### src/rtl/serial_frame_pkg.sv
`default_nettype none
// ============================================================================
// Module  : serial_frame_pkg
// Brief   : Shared FSM states, frame constants and frame builder for
//           serial_frame_tx. Option macro: SERIAL_FRAME_TX_SYNC_HEADER_EN.
// Revision: 1.0 - initial release
// ============================================================================
package serial_frame_pkg;

    typedef enum logic [1:0] {
        IDLE    = 2'd0,
        HEADER  = 2'd1,
        PAYLOAD = 2'd2
    } state_t;

    localparam logic [3:0] SYNC_HDR    = 4'b1010;
    localparam logic [3:0] HDR_LEN     = 4'd4;
    localparam logic [3:0] PAYLOAD_LEN = 4'd8;

`ifdef SERIAL_FRAME_TX_SYNC_HEADER_EN
    localparam int unsigned FRAME_LEN = 32'(HDR_LEN) + 32'(PAYLOAD_LEN);
`else
    localparam int unsigned FRAME_LEN = 32'(PAYLOAD_LEN);
`endif

    // Full frame as loaded into the shifter, first bit on the line in the MSB.
    function automatic logic [FRAME_LEN-1:0] frame_word(input logic [7:0] data);
`ifdef SERIAL_FRAME_TX_SYNC_HEADER_EN
        return {SYNC_HDR, data};
`else
        return data;
`endif
    endfunction

endpackage
`default_nettype wire

### src/rtl/serial_frame_shreg.sv
`default_nettype none
// ============================================================================
// Module  : serial_frame_shreg
// Brief   : Loadable MSB-first shift register; the MSB flop drives the line.
// Revision: 1.0 - initial release
// ============================================================================
module serial_frame_shreg #(
    parameter int WIDTH = 12
) (
    input  logic             clk,
    input  logic             rst,
    input  logic             i_load,
    input  logic             i_shift,
    input  logic [WIDTH-1:0] i_data,
    output logic             o_msb
);

    logic [WIDTH-1:0] r_q;

    // Zeros shift in behind the frame, so the line returns to 0 on its own.
    always_ff @(posedge clk) begin
        if (rst) begin
            r_q <= '0;
        end else if (i_load) begin
            r_q <= i_data;
        end else if (i_shift) begin
            r_q <= {r_q[WIDTH-2:0], 1'b0};
        end
    end

    assign o_msb = r_q[WIDTH-1];

endmodule
`default_nettype wire

### src/rtl/serial_frame_tx.sv
`default_nettype none
// ============================================================================
// Module  : serial_frame_tx
// Brief   : Byte-in, serial-out framer with optional 1010 sync header.
//           Option macro: SERIAL_FRAME_TX_SYNC_HEADER_EN.
// Revision: 1.0 - initial release
// ============================================================================
module serial_frame_tx
    import serial_frame_pkg::*;
(
    input  logic       clk,
    input  logic       reset,
    input  logic [7:0] in_data,
    input  logic       in_valid,
    output logic       in_ready,
    output logic       out,
    output logic       busy,
    output logic       frame_done
);

`ifdef SERIAL_FRAME_TX_SYNC_HEADER_EN
    localparam state_t c_FIRST_STATE = HEADER;
`else
    localparam state_t c_FIRST_STATE = PAYLOAD;
`endif

    state_t     r_state;
    logic [3:0] r_cnt;
    logic       r_busy;
    logic       r_done;
    logic       w_xfer;
    logic       w_shift;

    assign in_ready = (r_state == IDLE);
    assign w_xfer   = in_valid && in_ready;
    assign w_shift  = !in_ready;

    always_ff @(posedge clk) begin
        if (reset) begin
            r_state <= IDLE;
            r_cnt   <= 4'd0;
            r_busy  <= 1'b0;
            r_done  <= 1'b0;
        end else begin
            r_done <= 1'b0;
            case (r_state)
                IDLE: begin
                    r_cnt <= 4'd0;
                    if (w_xfer) begin
                        r_state <= c_FIRST_STATE;
                        r_busy  <= 1'b1;
                    end
                end
`ifdef SERIAL_FRAME_TX_SYNC_HEADER_EN
                HEADER: begin
                    if (r_cnt == HDR_LEN - 4'd1) begin
                        r_state <= PAYLOAD;
                        r_cnt   <= 4'd0;
                    end else begin
                        r_cnt <= r_cnt + 4'd1;
                    end
                end
`endif
                PAYLOAD: begin
                    if (r_cnt == PAYLOAD_LEN - 4'd1) begin
                        r_state <= IDLE;
                        r_cnt   <= 4'd0;
                        r_busy  <= 1'b0;
                    end else begin
                        r_cnt <= r_cnt + 4'd1;
                        // Next edge puts bit0 on the line.
                        if (r_cnt == PAYLOAD_LEN - 4'd2) begin
                            r_done <= 1'b1;
                        end
                    end
                end
                default: begin
                    r_state <= IDLE;
                    r_cnt   <= 4'd0;
                    r_busy  <= 1'b0;
                end
            endcase
        end
    end

    serial_frame_shreg #(
        .WIDTH (FRAME_LEN)
    ) u_shreg (
        .clk     (clk),
        .rst     (reset),
        .i_load  (w_xfer),
        .i_shift (w_shift),
        .i_data  (frame_word(in_data)),
        .o_msb   (out)
    );

    assign busy       = r_busy;
    assign frame_done = r_done;

endmodule
`default_nettype wire

### config.mk
export PLATFORM = ihp-sg13g2
export DESIGN_NAME = serial_frame_tx
export DESIGN_NICKNAME = d
export VERILOG_FILES = /design/src/rtl/serial_frame_pkg.sv /design/src/rtl/serial_frame_shreg.sv /design/src/rtl/serial_frame_tx.sv
export SDC_FILE = /design/constraint.sdc
export NUM_CORES = 1
export LEC_CHECK = 0
export BUFFER_PORTS_ARGS = -buffer_cell sg13g2_buf_2
export CELL_PAD_IN_SITES_DETAIL_PLACEMENT = 1
export CELL_PAD_IN_SITES_GLOBAL_PLACEMENT = 1
export CORE_AREA = 24 24 87 90
export DETAILED_ROUTE_END_ITERATION = 6
export DIE_AREA = 0 0 111 114
export GPL_TIMING_DRIVEN = 0
export PLACE_DENSITY_LB_ADDON = 0.1
export SLEW_MARGIN = 30
export SYNTH_ARGS = -nofsm -noshare
export SYNTH_HDL_FRONTEND = slang
export SYNTH_SLANG_ARGS = --single-unit
### constraint.sdc
create_clock -name clk -period 0.9 [get_ports clk]
set_clock_uncertainty 0.15 [all_clocks]
set_input_delay 0.09 -clock clk [delete_from_list [all_inputs] [get_ports clk]]
set_output_delay 0.09 -clock clk [all_outputs]
set_load 0.005 [all_outputs]
==> results.tsv <==
metric	value	unit
Site Rows	16	
fmax	1150	MHz
TritonCTS clock tree	built	
Final Critical Period	0.866	ns
count of input and output buffers	12	
DRC violations left	0	
placed insts	95	
Leak	0.131	uW
fraction of layout cells with a size suffix above 1	28.6	%
Hold Path Class	input port to register	
post-layout util	45.8	%
Routed Antenna Nets	0	
H-tree depth	1	
peak supply drop	4090	uV
CTS Buf Count	3	
Layout area overhead	35.4	%
pins over their fanout limit	0	
CP startpoint kind	register	
Synth area leader	dfrbpq_1	
gr busiest metal	Metal2	
final hold violations	0	
Max Cap Viol	0	
Metal4 usage	0	%
number of global-route vias before repair	578	
Antenna diodes	0	
Worst Setup Path Type	register to register	
Die Y	114	um
critical path required time	0.81	ns
Metal3 Use GR	4.52	%
Worst Setup End Kind	register	
Congestion Overflow GR	0	
count of final setup violators	0	
Final Max Slew Viols	0	
Setup WS post-layout	0.0338	ns
synth warn	1	
Post-Place Setup Slack	-0.319	ns
maximum fanout along the worst path	7	
die area	12700	sq um
Metal2 global-route usage	7.17	%
Worst Path Arrival	0.78	ns
unrepaired setup endpoints after global routing	true	
post-synthesis sequential area ratio	53.2	%
Max clock buf depth	2	
initial DRC count	36	
I/O Pins	15	
period utilisation layout	96.2	%
global-route usage over all layers	2.83	%
DRT Wirelength	2300	um
Clock transition at path regs	0.08	ns
Slew HR	91.7	%
ranking of synthesized cells by area	dfrbpq_1 (53%), mux2_1 (9.9%), nor2_1 (5.6%)	
ys flop type	dfrbpq_1	
first-pass GRT wire length	3730	um
worst-skew pair later-pin latency	0.18	ns
R2R depth	5	
Post-synth top cells	dfrbpq_1 (14), nor2_1 (10), mux2_1 (7), nand2b_1 (7), o21ai_1 (7)	
largest net degree at the start of global routing	9	
nets@finish	118	
vias per std cell	4.82	
final setup TNS	0	ns
antenna violations before repair	0	
Initial Util	33.9	%
Pwr Total	1250	uW
Cell Pwr Density	719	nW/um^2
CTS sink count	14	
Root Buffer	buf_2	
DP Wirelength	1700	um
Slew @ Worst Pin	0.209	ns
Avg Inst Size Synth	19.5	sq um
share of the synthesized area in the top cell type	53.2	%
flops & latches, synth	14	
WL/cell	21.9	um
Tapcells	0	
Syn Inst Count	66	
Hold Path Cell Cnt	3	
non-filler instance count after layout	105	
Netlist cell types	20	
Syn Std Cell Area	1290	sq um
routability cong.	0.492	
Core ar.	3800	sq um
count leader, synth	dfrbpq_1	
outcome	finished clean	
vias	506	
Initial DRT Pass Iterations	2	
Die W	111	um
[final timing paths]
kind                            slack [ns]                          end                 from
worst max-delay path                  0.03        frame_done$_SDFF_PP0_    busy$_SDFFE_PP0P_
worst min-delay path                  0.06  u_shreg.r_q[3]$_SDFFE_PP0P_                reset
worst max register to register        0.03        frame_done$_SDFF_PP0_    busy$_SDFFE_PP0P_
worst min register to register        0.15          r_cnt[3]$_SDFF_PP0_  r_cnt[3]$_SDFF_PP0_
[timing repair]
item                                    CTS  global route
gates cloned                              0             0
resized for setup                        18             3
pin swaps                                 5             0
setup buffers                             6             1
hold buffers                              2             0
endpoints found under the setup margin   15            13
endpoints found under the hold margin     3             0
[layout by cell type, fill, tap and decap left out, types with 2 or more instances in the layout]
master	instances
mux2_1	7
dlygate4sd3_1	2
nor2_1	9
nand2b_1	7
dfrbpq_1	13
buf_8	3
and3_1	2
buf_16	3
buf_2	17
nor2_2	2
nor2b_1	2
nor3_2	2
buf_1	5
tiehi	14
o21ai_1	7
[power by group]
part	switching, uW	internal [uW]
combinational	64.8	111
clock	126	67.4
sequential	12.0	871
total	203	1050
[state kept, by name, indices dropped and copies added, names as in the netlist]
register / cells
u_shreg.r_q: 8
frame_done: 1
busy: 1
r_cnt: 4
[cells by family (layout without fill, tap and decap cells)]
logic type / count (synthesis) / count (layout) / synth area share, %
simple gates: 28 / 28 / 19.7
other cells: 1 / 14 / 0.563
compound gates: 8 / 8 / 5.63
xor+xnor: 2 / 2 / 2.25
buf+inv: 6 / 32 / 8.73
mux: 7 / 7 / 9.86
flops: 14 / 14 / 53.2
[worst max-delay path, stage by stage (launching register included)]
cell	delay, ns
dfrbpq_2	0.23
buf_16	0.08
buf_8	0.07
nand2b_2	0.05
nor2_2	0.06
and3_1	0.12
[layer usage]
metal / routed length (um) / vias up
Metal5: 0 / -
Metal3: 1060 / 8
Metal1: - / 295
Metal4: 16 / 0
Metal2: 1220 / 203
[through the flow]
step | cell area, sq um | hold WS (ns)
2_1_floorplan | 1380 | 0.0562
3_3_place_gp | 1490 | 0.0670
5_1_grt | 1740 | 0.0527
3_5_place_dp | 1520 | 0.0584
4_1_cts | 1760 | 0.0582
6_report | 1740 | 0.0584
[final cells by class]
class | count | area [sq um]
Multi-Input combinational cell | 45 | 501
Tie cell | 14 | 102
Timing Repair Buffer | 24 | 288
Sequential cell | 14 | 688
Inverter | 2 | 23.6
Clock buffer | 3 | 27.2
Fill cell | 263 | 2060
Buffer | 3 | 114
Power figures use the tool's default switching activity.
